**config.mk**
```make
export PLATFORM = ihp-sg13g2
export DESIGN_NAME = countdown_display_scan
export DESIGN_NICKNAME = d
export VERILOG_FILES = /design/src/rtl/countdown_disp_pkg.sv /design/src/rtl/bin2bcd_seq.sv /design/src/rtl/countdown_display_scan.sv
export SDC_FILE = /design/constraint.sdc
export NUM_CORES = 1
export LEC_CHECK = 0
export BUFFER_PORTS_ARGS = -buffer_cell sg13g2_buf_2
export CAP_MARGIN = 20
export CORE_ASPECT_RATIO = 2
export CORE_UTILIZATION = 55
export CTS_CLUSTER_DIAMETER = 150
export DETAILED_ROUTE_END_ITERATION = 10
export PLACE_DENSITY_LB_ADDON = 0.12
export SYNTH_ARGS = -nofsm -noshare
export SYNTH_HDL_FRONTEND = slang
export SYNTH_SLANG_ARGS = --single-unit
```
**constraint.sdc**
```tcl
create_clock -name clk -period 1.8 [get_ports clk]
set_input_delay 0.09 -clock clk [delete_from_list [all_inputs] [get_ports clk]]
set_output_delay 0.09 -clock clk [all_outputs]
set_load 0.1 [all_outputs]
```
**src/rtl/countdown_disp_pkg.sv**
```systemverilog
// Shared constants, segment lookup and FSM state type for the countdown display.
package countdown_disp_pkg;

  localparam logic [6:0] SEG_BLANK = 7'h7F;

  // Active-low {a,b,c,d,e,f,g} patterns for digits 0..9.
  localparam logic [6:0] SEG_TABLE [10] = '{
    7'b0000001, 7'b1001111, 7'b0010010, 7'b0000110, 7'b1001100,
    7'b0100100, 7'b0100000, 7'b0001111, 7'b0000000, 7'b0000100
  };

  typedef enum logic [1:0] {
    ST_IDLE   = 2'd0,
    ST_SHIFT  = 2'd1,
    ST_COMMIT = 2'd2
  } state_t;

  function automatic logic [6:0] bcd_to_seg(input logic [3:0] nib);
    if (nib <= 4'd9) return SEG_TABLE[nib];
    return SEG_BLANK;
  endfunction

  function automatic longint unsigned pow10(input int n);
    longint unsigned p;
    p = 64'd1;
    for (int i = 0; i < n; i++) p = p * 64'd10;
    return p;
  endfunction

endpackage

```
**src/rtl/bin2bcd_seq.sv**
```systemverilog
// Sequential shift-add-3 binary to BCD converter, one input bit per cycle.
module bin2bcd_seq #(
  parameter int BIN_W  = 7,
  parameter int DIGITS = 2
) (
  input  logic                  clk,
  input  logic                  rst,
  input  logic                  start_i,
  input  logic [BIN_W-1:0]      bin_i,
  output logic                  busy_o,
  output logic                  done_o,
  output logic [4*DIGITS-1:0]   bcd_o
);

  localparam int CNT_W = (BIN_W > 1) ? $clog2(BIN_W) : 1;

  logic [BIN_W-1:0]    bin_q;
  logic [4*DIGITS-1:0] bcd_q;
  logic [4*DIGITS-1:0] bcd_adj;
  logic [CNT_W-1:0]    cnt_q;
  logic                busy_q;

  for (genvar gi = 0; gi < DIGITS; gi++) begin : g_adj
    assign bcd_adj[4*gi +: 4] = (bcd_q[4*gi +: 4] >= 4'd5) ?
                                (bcd_q[4*gi +: 4] + 4'd3) : bcd_q[4*gi +: 4];
  end

  always_ff @(posedge clk or posedge rst) begin
    if (rst) begin
      bin_q  <= '0;
      bcd_q  <= '0;
      cnt_q  <= '0;
      busy_q <= 1'b0;
    end else if (start_i && !busy_q) begin
      bin_q  <= bin_i;
      bcd_q  <= '0;
      cnt_q  <= '0;
      busy_q <= 1'b1;
    end else if (busy_q) begin
      bcd_q <= {bcd_adj[4*DIGITS-2:0], bin_q[BIN_W-1]};
      bin_q <= bin_q << 1;
      cnt_q <= cnt_q + 1'b1;
      if (cnt_q == CNT_W'(BIN_W - 1)) busy_q <= 1'b0;
    end
  end

  // done_o marks the final shift cycle; bcd_o is complete from the next cycle on.
  assign done_o = busy_q && (cnt_q == CNT_W'(BIN_W - 1));
  assign busy_o = busy_q;
  assign bcd_o  = bcd_q;

endmodule

```
**src/rtl/countdown_display_scan.sv**
```systemverilog
// Binary count to double-buffered 7-segment display with digit multiplexing.
// Define LEADING_ZERO_BLANK_EN to blank zero digits above the most significant non-zero one.
module countdown_display_scan #(
  parameter int DIGITS   = 2,
  parameter int BIN_W    = 7,
  parameter int SCAN_DIV = 1000
) (
  input  logic                  clk,
  input  logic                  rst,
  input  logic                  in_valid,
  input  logic [BIN_W-1:0]      in_bin,
  output logic                  in_ready,
  output logic                  done,
  output logic                  ovf,
  output logic [7*DIGITS-1:0]   seg_all,
  output logic [6:0]            seg_n,
  output logic [DIGITS-1:0]     an_n
);
  import countdown_disp_pkg::*;

  localparam longint unsigned MAX_VAL = pow10(DIGITS) - 64'd1;
  localparam int IDX_W = (DIGITS > 1) ? $clog2(DIGITS) : 1;
  localparam int PRE_W = (SCAN_DIV > 1) ? $clog2(SCAN_DIV) : 1;

  state_t              state_q;
  logic                in_ready_q;
  logic                done_q;
  logic                ovf_q;
  logic                ovf_pend_q;
  logic [7*DIGITS-1:0] seg_all_q;
  logic [7*DIGITS-1:0] seg_commit_d;
  logic [PRE_W-1:0]    presc_q;
  logic [IDX_W-1:0]    idx_q;
  logic [DIGITS-1:0]   an_n_q;
  logic [6:0]          seg_n_q;

  logic                xfer;
  logic                out_of_range;
  logic                conv_busy;
  logic                conv_done;
  logic [4*DIGITS-1:0] conv_bcd;
  logic [3:0]          nib;
  logic                lead_zero;

  assign xfer         = in_valid && in_ready_q && (state_q == ST_IDLE);
  assign out_of_range = 64'(in_bin) > MAX_VAL;

  bin2bcd_seq #(
    .BIN_W  (BIN_W),
    .DIGITS (DIGITS)
  ) u_bin2bcd (
    .clk     (clk),
    .rst     (rst),
    .start_i (xfer),
    .bin_i   (in_bin),
    .busy_o  (conv_busy),
    .done_o  (conv_done),
    .bcd_o   (conv_bcd)
  );

  always_comb begin
    seg_commit_d = {(7*DIGITS){1'b1}};
    nib          = 4'd0;
    lead_zero    = 1'b1;
    for (int d = DIGITS - 1; d >= 0; d--) begin
      nib = conv_bcd[4*d +: 4];
      seg_commit_d[7*d +: 7] = bcd_to_seg(nib);
`ifdef LEADING_ZERO_BLANK_EN
      if (nib != 4'd0) lead_zero = 1'b0;
      if (lead_zero && (d != 0)) seg_commit_d[7*d +: 7] = SEG_BLANK;
`else
      lead_zero = 1'b0;
`endif
    end
    if (ovf_pend_q) seg_commit_d = {(7*DIGITS){1'b1}};
  end

  // seg_all only changes on the commit edge, so a conversion in flight is never visible.
  always_ff @(posedge clk or posedge rst) begin
    if (rst) begin
      state_q    <= ST_IDLE;
      in_ready_q <= 1'b1;
      done_q     <= 1'b0;
      ovf_q      <= 1'b0;
      ovf_pend_q <= 1'b0;
      seg_all_q  <= {(7*DIGITS){1'b1}};
    end else begin
      done_q <= 1'b0;
      case (state_q)
        ST_IDLE: begin
          if (xfer) begin
            ovf_pend_q <= out_of_range;
            in_ready_q <= 1'b0;
            state_q    <= ST_SHIFT;
          end
        end
        ST_SHIFT: begin
          if (conv_done) state_q <= ST_COMMIT;
        end
        ST_COMMIT: begin
          seg_all_q  <= seg_commit_d;
          ovf_q      <= ovf_pend_q;
          done_q     <= 1'b1;
          in_ready_q <= 1'b1;
          state_q    <= ST_IDLE;
        end
        default: begin
          in_ready_q <= 1'b1;
          state_q    <= ST_IDLE;
        end
      endcase
    end
  end

  always_ff @(posedge clk or posedge rst) begin
    if (rst) begin
      presc_q <= '0;
      idx_q   <= '0;
      an_n_q  <= {DIGITS{1'b1}};
      seg_n_q <= SEG_BLANK;
    end else begin
      if (presc_q == PRE_W'(SCAN_DIV - 1)) begin
        presc_q <= '0;
        if (idx_q == IDX_W'(DIGITS - 1)) idx_q <= '0;
        else idx_q <= idx_q + 1'b1;
      end else begin
        presc_q <= presc_q + 1'b1;
      end
      an_n_q  <= ~(DIGITS'(1) << idx_q);
      seg_n_q <= seg_all_q[7*idx_q +: 7];
    end
  end

  assign in_ready = in_ready_q;
  assign done     = done_q;
  assign ovf      = ovf_q;
  assign seg_all  = seg_all_q;
  assign seg_n    = seg_n_q;
  assign an_n     = an_n_q;

endmodule

```
After elaboration in Yosys (flattened, before gate mapping). Memory sizes are Yosys's and may differ from the RTL's. Cells that the tools add are included.

Flip-flop bits (word level): 59. Memory bits (read-only): 224. Bits of input ports: 10. Output and inout bits: 26. Logic and storage cells: 81. Memories kept: 2.

$add $sub $neg: 5. $mul: 1. $lt $le $gt $ge: 7. Eq/ne operators: 6. Shifts and indexed selects: 2. Multiplexer cells: 30. Bitwise gates (word level): 4. Reductions and logical operators: 10.

Memories: (name not given) (depth 16, width 7, rd ports 1, clocked after memory_dff 0, write ports 0, line countdown_disp_pkg.sv:19) `if (nib <= 4'd9) return SEG_TABLE[nib];`; (name not given) (depth 16, width 7, rd ports 1, clocked after memory_dff 0, write ports 0, line countdown_disp_pkg.sv:19).

Operator list (count): $mux 7 (10); $mux 8 (2); $mux 14 (1); $shiftx 14x5->7 (1); $add 10x1->10 const B (1); $eq 10x10->1 const B (1); $ge 5x5->1 const B (2); $mux 10 (1); $not 4->5 (2); $mux 3 (3); $ge 4x3->1 const B (2); $le 4x4->1 const B (2); $mux 1 (8); $gt 7x7->1 const B (1); $reduce_and 2->1 (3); $add 4x2->4 const B (1); $logic_and 1x1->1 (4); $mul 3x1->4 const A (1); $mux 2 (2); $mux 4 (1); $pmux 2 s2 (1); $add 3x1->3 const B (1); $add 3x2->3 const B (1); $eq 3x3->1 const B (1); other kinds (12) (12).

Logic depth before layout (Yosys ltp). Gate-level depths: netlist of the first run.

Depth in word-level cells: 7. Gate-level depth with buffers: 5. Mapped depth without buffers: 4.

Cells and area by module. From an unflattened synthesis of the first run, not the netlist that was laid out.

Cells, all modules: 316. Area total of the unflattened synthesis: 5216.3 um2.

By module, submodules not included: countdown_display_scan (instances 1, cells each 210, area an instance 3427.4 um2, sequential area each 1959.6 um2); bin2bcd_seq (instances 1, cells each 106, area an instance 1788.9 um2, sequential area each 930.8 um2).

Least setup slack after synthesis of the first run. Ideal clock, no wire load.

Path kind: reg2reg. Start: register presc_q[0]. End: register presc_q[7]. Setup time: 0.118 ns. Data arrival time: 0.737 ns. Data required time: 1.682 ns. Setup slack: 0.945 ns. Cell stages (with the launch flop): 6. Buffers on the path: 1. Clock period less this slack: 0.855 ns. Path through: dfrbpq_1 and3_1 buf_8 and3_2 and2_1 mux2_1.

Longest elaborated chain between the ends: 2. Elaborated cells on any way between the ends: 3. Those cells by class: 1 x add/sub; 1 x eq/ne; 1 x mux.

Ends and longest elaborated chain: from (decl) (line countdown_display_scan.sv:32) `logic [PRE_W-1:0] presc_q;`; from (signal assigned) (line countdown_display_scan.sv:127) `presc_q <= presc_q + 1'b1;`; $add 10x1->10 / $eq 10x10->1 (equally long branches) (line countdown_display_scan.sv:127, countdown_display_scan.sv:122); $mux 10 * (line countdown_display_scan.sv:122) `if (presc_q == PRE_W'(SCAN_DIV - 1)) begin`.

Mark *: on every way between the ends. The rest lies on a longest branch, timed or not. A chain may end at the register's enable or synchronous reset.

Worst setup path after layout of the first run.
Start: input port in_valid. End: register u_bin2bcd.bin_q[4].

Longest elaborated chain between the ends: 4. Elaborated cells on any way between the ends: 5. Those cells by class: 1 x mux; 4 x reduce/logical.

Ends and longest elaborated chain: from (decl) (line countdown_display_scan.sv:10) `input logic in_valid,`; $logic_and 1x1->1 * (2 in series) (line countdown_display_scan.sv:45) `assign xfer = in_valid && in_ready_q && (state_q == ST_IDLE);`; $logic_and 1x1->1 * (line bin2bcd_seq.sv:34) `end else if (start_i && !busy_q) begin`; $mux 7 / $reduce_bool 2->1 (equally long branches); to (signal assigned) (line bin2bcd_seq.sv:35) `bin_q <= bin_i;`; to (signal assigned) (line bin2bcd_seq.sv:41) `bin_q <= bin_q << 1;`; to (decl) (line bin2bcd_seq.sv:17) `logic [BIN_W-1:0] bin_q;`.

Marked as above.

==> impl_metrics.yaml, run 1 <==
status:
  outcome: "complete, but fails checks"
  violations: "fanout limit"
finish:
  multi_input_area_um2: 1910
  fill_cells: 472
  layout-drive-gt1-share: 0.165
  seqCellArea_um2: 2890
  design.final.nets: 382
  n_antenna_cell: 0
  areaGrowthSynthToFinish_pct: 15.9
global_route:
  first_global_vias: 2039
  grt_max_degree: 17
  globalRouteOverflowTotal: 0
  grt_first_pass_wirelength_um: 13000
  antenna_found_initial: 0
  grt_use_total: 0.0693
detailed_routing:
  drc: 0
  vias_per_std_cell: 5.69
  final_antenna_net_count: 0
  dr_wl_metal4_um: 217
  drt_pass1_iterations: 4
  metal2Wirelength_um: 5240
  vias: 2132
  detailedRoute.firstIterationViolations: 125
  post_detailed_routing_wire_length_um: 8130
  wl_metal3_um: 2670
  detail_route.wl_per_cell_um: 21.7
sta:
  fmax_mhz: 999
  hold_ws_ns: 0.0308
  fin_crit_sh: 0.556
  finalClockSkew_ns: 0.00363
  drv_fanout: 1
  count_of_final_setup_violators: 0
  hold_violation_count_in_the_final_report: 0
  grt_setup_unrepaired: "no"
  worst_slew_pin_slew_ns: 0.223
  period_needed_ns: 1.00
  setup_tns_ns: 0
  slew-limit-headroom: 0.911
  slew_viol_final: 0
floorplan:
  design.portCount: 36
  area_of_the_die_um2: 17800
  placeableCoreArea_um2: 9020
  rows: 35
  tap_cells: 0
  initial_core_util: 0.572
  die-height_um: 172
  die_span_in_x_um: 103
synthesis:
  ys_types: 31
  seq_area_frac_synth: 0.560
  synth_area_leader_cell: "sg13g2_dfrbpq_1"
  syn-cell-area_um2: 5160
  top_area_cells_in_the_synthesized_netlist: "sg13g2_dfrbpq_1, sg13g2_o21ai_1, sg13g2_nand2_1"
  post_synth_inst_count: 305
  yosysMostFrequentCell: "sg13g2_dfrbpq_1"
  syn_avg_cell_area_um2: 16.9
  synth_commonest_cells: "sg13g2_dfrbpq_1, sg13g2_nand2_1, sg13g2_inv_1, sg13g2_o21ai_1, sg13g2_mux2_1"
  ys.flop_type: "sg13g2_dfrbpq_1"
  netlist.area_leader.share: 0.560
  postSynthNetCount: 315
  yosys_warnings: 1
  synth.ff_latch_count: 59
power:
  peakVddDrop_mv: 2.97
  p_leak_uw: 0.220
  p_per_area_nw_per_um2: 467
min_path:
  worstHoldPathType: "input port to flop"
  worst_hold_path.endpoint: "u_bin2bcd.bin_q[0]$_DFFE_PP0P_"
  min_path_cells: 3
  min_from: "in_bin[0]"
worst_setup_path:
  r2r_end: "u_bin2bcd.bin_q[4]$_DFFE_PP0P_"
  timing.critical_path.mode_cell: "sg13g2_mux2_1"
  regToRegSetupSlack_ns: 0.81
  max_fanout_on_critical_path: 8
  slowest_stage: "sg13g2_dlygate4sd3_1"
  timing_worst_setup_path_type: "input port to flop"
  launching_element_of_the_worst_setup_path: "in_valid"
  startpoint_type: "input port"
  timing.critical_path.cells: "dlygate4sd3_1 -> buf_2 -> nor2b_2 -> nand2_2 -> buf_1 -> mux2_1 -> mux2_1"
  worstPathRequired_ns: 2.01
  reg2reg_from: "state_q[1]$_DFFE_PP0P_"
  arr_time_crit_path_ns: 1.21
  timing.critical_path.slowest_cell_delay_ns: 0.36
  worstSetupEndpointType: "flop"
  worst-r2r-cell-count: 5
run:
  cap_viol_max_count: 0
clock_tree:
  h-tree-depth: 4
  cts.root.buffer_cell: "sg13g2_buf_4"
  tritoncts.num_buffers: 17
  tritoncts: "done"
  worst_skew_pair.late_latency_ns: 0.33
  max_buffers_root_to_sink: 2
  path_clk_slew_ns: 0.03
  clock_sinks: 59
place:
  placement.io_buffers: 35
  place_hpwl_um: 6330
  gp_congestion: 0.457
## sequential cells by signal, summed over array words and instances (netlist names), 2 cells and up
name             count
an_n                 2
presc_q             10
seg_all             14
seg_n                7
state_q              2
u_bin2bcd.bcd_o      8
u_bin2bcd.bin_q      7
u_bin2bcd.cnt_q      3
## routing by layer
| layer | track usage | share of wire |
|---|---|---|
| Metal3 | 0.0802 | 0.33 |
| Metal5 | 0 | 0 |
| Metal2 | 0.217 | 0.64 |
| Metal4 | 0 | 0.027 |
## worst max path at each step
stage | endpoint
after floorplan | an_n[0]$_DFF_PP1_
after global placement | ovf$_DFFE_PP0P_
after detailed placement | u_bin2bcd.bin_q[4]$_DFFE_PP0P_
after CTS | u_bin2bcd.bin_q[4]$_DFFE_PP0P_
after global routing | u_bin2bcd.bcd_o[5]$_DFFE_PP0P_
final | u_bin2bcd.bin_q[4]$_DFFE_PP0P_
## cells by family (layout without fill, tap and decap cells)
group / Yosys count / in the layout / synth area share
multiplexers: 15 / 15 / 0.0528
AND/OR/NAND/NOR: 106 / 106 / 0.177
buffers and inverters: 54 / 124 / 0.0696
XOR/XNOR: 9 / 9 / 0.0253
flip-flops: 59 / 59 / 0.560
AO/OA/AOI/OAI: 62 / 62 / 0.115
## cell type report
type	count	area share
multi-input cells	192	0.319
clock inverters	5	0.00455
repair buffers	63	0.0919
inverters	39	0.0355
flip-flops and latches	59	0.483
clock buffers	17	0.0655
## report_power, final
group / internal, uW / switching (uW)
clock: 676 / 355
sequential: 1730 / 0
combinational: 12.7 / 20.6
## what timing repair did
action | 4_1_cts | 5_1_grt
gates resized for setup | 0 | 0
endpoints found under the hold margin | 2 | 0
setup buffers | 0 | 0
hold buffers | 3 | 0
endpoints found under the setup margin | 0 | 0
## metrics by stage
| step | total power (uW) | instance area [um2] | setup WS (ns) | utilization | instances |
|---|---|---|---|---|---|
| after floorplan | 1760 | 5160 | 0.467 | - | 305 |
| after global placement | 1780 | 5510 | 0.849 | 0.611 | 350 |
| after detailed placement | 1780 | 5510 | 0.819 | 0.611 | 350 |
| after CTS | 2810 | 5980 | 0.806 | 0.663 | 375 |
| after global routing | 2870 | 5980 | 0.714 | 0.663 | 375 |
| final | 2800 | 5980 | 0.799 | 0.663 | 375 |
## placed cells by master, fill, tap and decap left out, types with 2 or more instances in the layout
master	instances
sg13g2_nor3_1	8
sg13g2_nor4_1	2
sg13g2_mux2_1	15
sg13g2_or2_1	5
sg13g2_and2_1	3
sg13g2_and3_1	3
sg13g2_dfrbpq_1	59
sg13g2_buf_1	24
sg13g2_o21ai_1	39
sg13g2_nand3_1	10
sg13g2_a22oi_1	7
sg13g2_dlygate4sd3_1	3
sg13g2_nand2b_1	9
sg13g2_xnor2_1	7
sg13g2_nand4_1	2
sg13g2_nand2_1	43
sg13g2_buf_2	36
sg13g2_a21oi_1	12
sg13g2_buf_8	16
sg13g2_inv_1	44
sg13g2_nor2_2	2
sg13g2_nand2_2	3
sg13g2_a21o_1	3
sg13g2_xor2_1	2
sg13g2_nor2_1	11
## critical path: cells and delay by family
| kind | cells | cell delay [ns] |
|---|---|---|
| multiplexers | 2 | 0.32 |
| buffers and inverters | 3 | 0.65 |
| AND/OR/NAND/NOR | 2 | 0.15 |
Note: power is estimated with default switching activity, not from simulation.
==> run 2: changes to the inputs <==
ABC_AREA = 1   (was not set)
CORE_UTILIZATION = 51   (was 55)
clock period = 0.9 ns   (was 1.8 ns; I/O delays follow)
==> impl_metrics.yaml, run 2 <==
synthesis:
  synth_commonest_cells: "sg13g2_nand2_1, sg13g2_dfrbpq_1, sg13g2_inv_1"
  seq_area_frac_synth: 0.588
  top_area_cells_in_the_synthesized_netlist: "sg13g2_dfrbpq_1, sg13g2_nand2_1, sg13g2_o21ai_1"
  syn_avg_cell_area_um2: 15.8
  yosys_warnings: 1
  postSynthNetCount: 321
  ys_types: 22
  synth.ff_latch_count: 59
  ys.flop_type: "sg13g2_dfrbpq_1"
  synth_area_leader_cell: "sg13g2_dfrbpq_1"
  post_synth_inst_count: 311
  syn-cell-area_um2: 4910
  netlist.area_leader.share: 0.588
  yosysMostFrequentCell: "sg13g2_nand2_1"
detailed_routing:
  detailedRoute.firstIterationViolations: 127
  vias: 2227
  drt_pass1_iterations: 4
  drc: 0
  detail_route.wl_per_cell_um: 20.3
  final_antenna_net_count: 0
  post_detailed_routing_wire_length_um: 8710
  vias_per_std_cell: 5.19
min_path:
  min_from: "in_bin[0]"
  worstHoldPathType: "input port to flop"
worst_setup_path:
  max_fanout_on_critical_path: 7
  worstSetupEndpointType: "flop"
  reg2reg_from: "state_q[0]$_DFFE_PP0P_"
  arr_time_crit_path_ns: 1.11
  startpoint_type: "flop"
  timing_worst_setup_path_type: "flop to flop"
  launching_element_of_the_worst_setup_path: "state_q[0]$_DFFE_PP0P_"
  worstPathRequired_ns: 1.10
sta:
  postLayoutSetupSlackWorst_ns: -0.0151
  grt_setup_unrepaired: "yes"
  setup_tns_ns: -0.0151
  worst_slew_pin_slew_ns: 0.221
  drv_fanout: 1
  finalClockSkew_ns: 0.00601
  fin_crit_sh: 1.02
  count_of_final_setup_violators: 1
  period_needed_ns: 0.915
  fmax_mhz: 1090
  slew-limit-headroom: 0.912
  slew_viol_final: 0
  hold_violation_count_in_the_final_report: 0
floorplan:
  die_span_in_x_um: 104
  die-height_um: 174
  area_of_the_die_um2: 18100
  rows: 36
  design.portCount: 36
  tap_cells: 0
  initial_core_util: 0.522
  placeableCoreArea_um2: 9410
global_route:
  first_global_vias: 2161
  grt_use_total: 0.0710
  grt_max_degree: 17
  globalRouteOverflowTotal: 0
  antenna_found_initial: 0
  grt_first_pass_wirelength_um: 13700
finish:
  mostFrequentLayoutCell: "sg13g2_nand2_1"
  flip_flop_count_of_the_largest_register_all_copies_and_words_added: 14
  design.final.nets: 436
  layoutNonFillerInstCount: 429
  postLayoutCellArea_um2: 6350
  final_cell_mix: "sg13g2_nand2_1, sg13g2_dfrbpq_1, sg13g2_inv_1, sg13g2_buf_2, sg13g2_o21ai_1"
  layout-drive-gt1-share: 0.252
  areaGrowthSynthToFinish_pct: 29.4
  n_antenna_cell: 0
power:
  p_leak_uw: 0.228
  p_per_area_nw_per_um2: 877
  power.internal_uw: 4790
  total_power_uw: 5580
  p_switching_uw: 787
  share_comb_of_total_power: 0.017
  peakVddDrop_mv: 8.62
  sequential_group_share_of_total_power: 0.608
  sw_frac_of_total: 0.141
  clkPwrFrac: 0.375
place:
  dp.cells: 389
  place_hpwl_um: 6680
  gp_congestion: 0.476
  placement.io_buffers: 35
  post_dp_cell_area_um2: 5610
clock_tree:
  tritoncts.num_buffers: 17
  tritoncts: "done"
  worst_skew_pair.late_latency_ns: 0.33
  path_clk_slew_ns: 0.03
  h-tree-depth: 4
  max_buffers_root_to_sink: 2
  clock_sinks: 59
  cts.root.buffer_cell: "sg13g2_buf_4"
status:
  outcome: "complete, but fails checks"
  violations: "fanout limit, setup timing"
run:
  cap_viol_max_count: 0
[run 2: changes by cell type in the layout (fill, tap and decap cells not counted), moves of 8 or more]
cell,before,now
sg13g2_buf_1,24,40
sg13g2_nand3_1,10,18
sg13g2_mux2_1,15,0
sg13g2_nand2_2,3,14
sg13g2_nand2_1,43,62
[run 2: kinds of logic after synthesis]
kind of cell,after synthesis,share of synthesized area
flops,59,0.588
xor+xnor,8,0.0236
buf+inv,57,0.0661
simple gates,135,0.225
compound gates,52,0.0972
[run 2: worst paths after layout]
check,end,slack [ns],cells after the start
setup reg to reg,u_bin2bcd.bcd_o[4]$_DFFE_PP0P_,-0.02,7
hold / removal,u_bin2bcd.bin_q[0]$_DFFE_PP0P_,0.26,4
setup / recovery,u_bin2bcd.bcd_o[4]$_DFFE_PP0P_,-0.02,7
max in group asynchronous,seg_n[4]$_DFF_PP1_,0.26,5
min in group asynchronous,u_bin2bcd.cnt_q[0]$_DFFE_PP0P_,0.38,4
hold reg to reg,presc_q[2]$_DFF_PP0_,0.28,1
[run 2: final cells by class]
type / instances / area, um2
Fill cell: 484 / 3050
Sequential cell: 59 / 2900
Multi-Input combinational cell: 195 / 1750
Timing Repair Buffer: 101 / 985
Clock buffer: 17 / 392
Inverter: 52 / 296
Clock inverter: 5 / 27.2
[run 2: power by group through the flow]
stage                     logic, uW  clock network, uW  registers (uW)
after floorplan                26.0                  0            3420
after global placement         70.0                  0            3420
after detailed placement       70.9                  0            3420
after CTS                      94.3               2130            3390
after global routing            104               2240            3380
final                          94.6               2090            3390
[run 2: repair_timing]
action,in CTS,in global routing
pin swaps,1,14
endpoints found under the hold margin,10,0
hold buffers,9,0
gates cloned,0,0
gates resized for setup,1,32
setup buffers,1,8
endpoints found under the setup margin,4,37
[run 2: worst max-delay path: stages (launching register included)]
cell and delay (ns):
sg13g2_dfrbpq_1 0.18, sg13g2_inv_2 0.03, sg13g2_nand2_2 0.05, sg13g2_nor3_2 0.17
sg13g2_nor2_2 0.10, sg13g2_inv_2 0.07, sg13g2_buf_8 0.09, sg13g2_o21ai_1 0.09
[run 2: per-stage QoR]
step | hold slack, ns | worst slack, ns | util
floorplan | 0.144 | 0.0325 | -
global placement | 0.208 | -0.000280 | 0.597
detailed placement | 0.213 | -0.0189 | 0.597
CTS | 0.246 | 0.00504 | 0.658
global route | 0.242 | -0.0809 | 0.676
finish | 0.256 | -0.0151 | 0.676
[run 2: routing by layer]
| layer | vias up | track usage | share of wire | wire length [um] |
|---|---|---|---|---|
| Metal5 | - | 0 | 0 | 0 |
| Metal4 | 0 | 0.00260 | 0.026 | 229 |
| Metal2 | 918 | 0.212 | 0.65 | 5660 |
| Metal1 | 1274 | - | - | - |
| Metal3 | 35 | 0.0844 | 0.32 | 2830 |
==> run 3: changes to the inputs <==
REMOVE_ABC_BUFFERS = 1   (was not set)
SETUP_SLACK_MARGIN = 0.2   (was not set)
==> impl_metrics.yaml, run 3 (synthesis results as in run 2) <==
place:
  placement.io_buffers: 35
  dp_worst_setup_slack_ns: 0.00157
  gp_congestion: 0.484
  place_hpwl_um: 6610
  dp.cells: 387
global_route:
  first_global_vias: 2593
  grt_first_pass_wirelength_um: 18300
  antenna_found_initial: 0
  grt_use_total: 0.0977
  globalRouteOverflowTotal: 0
  grt_max_degree: 17
power:
  peakVddDrop_mv: 6.30
  sw_frac_of_total: 0.166
  share_comb_of_total_power: 0.018
  p_leak_uw: 0.182
  power.internal_uw: 4800
  clkPwrFrac: 0.393
  p_per_area_nw_per_um2: 713
  sequential_group_share_of_total_power: 0.589
  p_switching_uw: 955
finish:
  layoutNonFillerInstCount: 481
  flip_flop_count_of_the_largest_register_all_copies_and_words_added: 14
  n_antenna_cell: 0
  layout-drive-gt1-share: 0.439
  areaGrowthSynthToFinish_pct: 64.4
  utilization: 0.858
  mostFrequentLayoutCell: "sg13g2_buf_1"
  design.final.nets: 488
  final_cell_mix: "sg13g2_buf_1, sg13g2_nand2_1, sg13g2_o21ai_1, sg13g2_buf_2, sg13g2_nand2_2"
  fill_cells: 273
worst_setup_path:
  cpLargestDelayFamily: "simple AND/OR/NAND/NOR gates"
  startpoint_type: "flop"
  arr_time_crit_path_ns: 1.17
  worstSetupEndpointType: "flop"
  max_fanout_on_critical_path: 7
  timing.critical_path.slowest_cell_delay_ns: 0.19
  timing.critical_path.cells: "buf_1 -> nor2_2 -> nand2_2 -> buf_1 -> nor2_2 -> buf_8 -> nand2_2 -> o21ai_1"
  timing_worst_setup_path_type: "flop to flop"
  slowest_stage: "sg13g2_dfrbpq_2"
  worstPathRequired_ns: 1.08
  critPathBufInv: 3
floorplan:
  area_of_the_die_um2: 18100
  die-height_um: 174
  die_span_in_x_um: 104
  placeableCoreArea_um2: 9410
  tap_cells: 0
  design.portCount: 36
  rows: 36
  initial_core_util: 0.522
detailed_routing:
  vias_per_std_cell: 6.46
  drt_pass1_iterations: 5
  post_detailed_routing_wire_length_um: 15300
  detailedRoute.firstIterationViolations: 285
  drc: 0
  final_antenna_net_count: 0
  detail_route.wl_per_cell_um: 31.9
  vias: 3106
clock_tree:
  cts.root.buffer_cell: "sg13g2_buf_4"
  h-tree-depth: 4
  worst_skew_pair.late_latency_ns: 0.34
  tritoncts: "done"
  path_clk_slew_ns: 0.04
  max_buffers_root_to_sink: 2
  tritoncts.num_buffers: 17
  clock_sinks: 59
sta:
  hold_ws_ns: 0.0675
  count_of_final_setup_violators: 19
  hold_violation_count_in_the_final_report: 0
  drv_fanout: 1
  postLayoutSetupSlackWorst_ns: -0.0978
  slew_viol_final: 0
  fmax_mhz: 1000
  setup_tns_ns: -1.07
  finalClockSkew_ns: 0.00809
  worst_slew_pin_slew_ns: 0.241
  period_needed_ns: 0.998
  slew-limit-headroom: 0.904
  fin_crit_sh: 1.11
  grt_setup_unrepaired: "yes"
status:
  violations: "fanout limit, setup timing"
  outcome: "complete, but fails checks"
min_path:
  worstHoldPathType: "input port to flop"
run:
  cap_viol_max_count: 0
==> run 3: per-layer routing <==
layer / global-route usage / part of all wire / wire length [um]
Metal5: 0 / 0 / 0
Metal4: 0.0179 / 0.14 / 2130
Metal3: 0.104 / 0.31 / 4770
Metal2: 0.292 / 0.55 / 8430
==> run 3: timing repair <==
action                                 4_1_cts  5_1_grt
resized for setup                          162       67
hold buffers                                 7        0
pin swaps                                   21       16
endpoints found under the hold margin        8        0
setup buffers                               46       19
setup endpoints to repair                   71       78
==> run 3: area by class of cell <==
class,count,area (um2),area share
clock buffers,17,392,0.0486
clock inverters,5,27.2,0.00337
inverters,52,406,0.0503
multi-input cells,195,1870,0.231
flip-flops and latches,59,2940,0.364
repair buffers,153,2440,0.302
==> run 3: path summary, 6_finish.rpt <==
path	from	to	slack, ns	cells after the start
setup / recovery	state_q[0]$_DFFE_PP0P_	seg_all[10]$_DFFE_PP1P_	-0.1	8
hold / removal	in_valid	ovf_pend_q$_DFFE_PP0P_	0.07	6
setup reg to reg	state_q[0]$_DFFE_PP0P_	seg_all[10]$_DFFE_PP1P_	-0.1	8
hold reg to reg	state_q[1]$_DFFE_PP0P_	in_ready$_DFFE_PP1P_	0.26	1
max in group asynchronous	rst	u_bin2bcd.bin_q[4]$_DFFE_PP0P_	0.48	4
min in group asynchronous	rst	seg_n[6]$_DFF_PP1_	0.11	2
==> run 3: worst register-to-register path, stage by stage, from the launching register on <==
cell and delay (ns):
sg13g2_dfrbpq_2 0.19, sg13g2_buf_1 0.08, sg13g2_nor2_2 0.08, sg13g2_nand2_2 0.08, sg13g2_buf_1 0.09, sg13g2_nor2_2 0.07, sg13g2_buf_8 0.10, sg13g2_nand2_2 0.06
sg13g2_o21ai_1 0.09
==> run 3: power by group through the flow <==
| stage | clock (uW) | sequential (uW) | combinational, uW |
|---|---|---|---|
| after floorplan | 0 | 3420 | 25.9 |
| after global placement | 0 | 3420 | 77.0 |
| after detailed placement | 0 | 3420 | 77.1 |
| after CTS | 2130 | 3390 | 96.8 |
| after global routing | 2380 | 3390 | 109 |
| final | 2260 | 3390 | 104 |
==> run 3: through the flow <==
stage          cell area [um2]  power (uW)
2_1_floorplan             4870        3450
3_3_place_gp              5650        3490
3_5_place_dp              5650        3490
4_1_cts                   7490        5620
5_1_grt                   8070        5880
6_report                  8070        5760
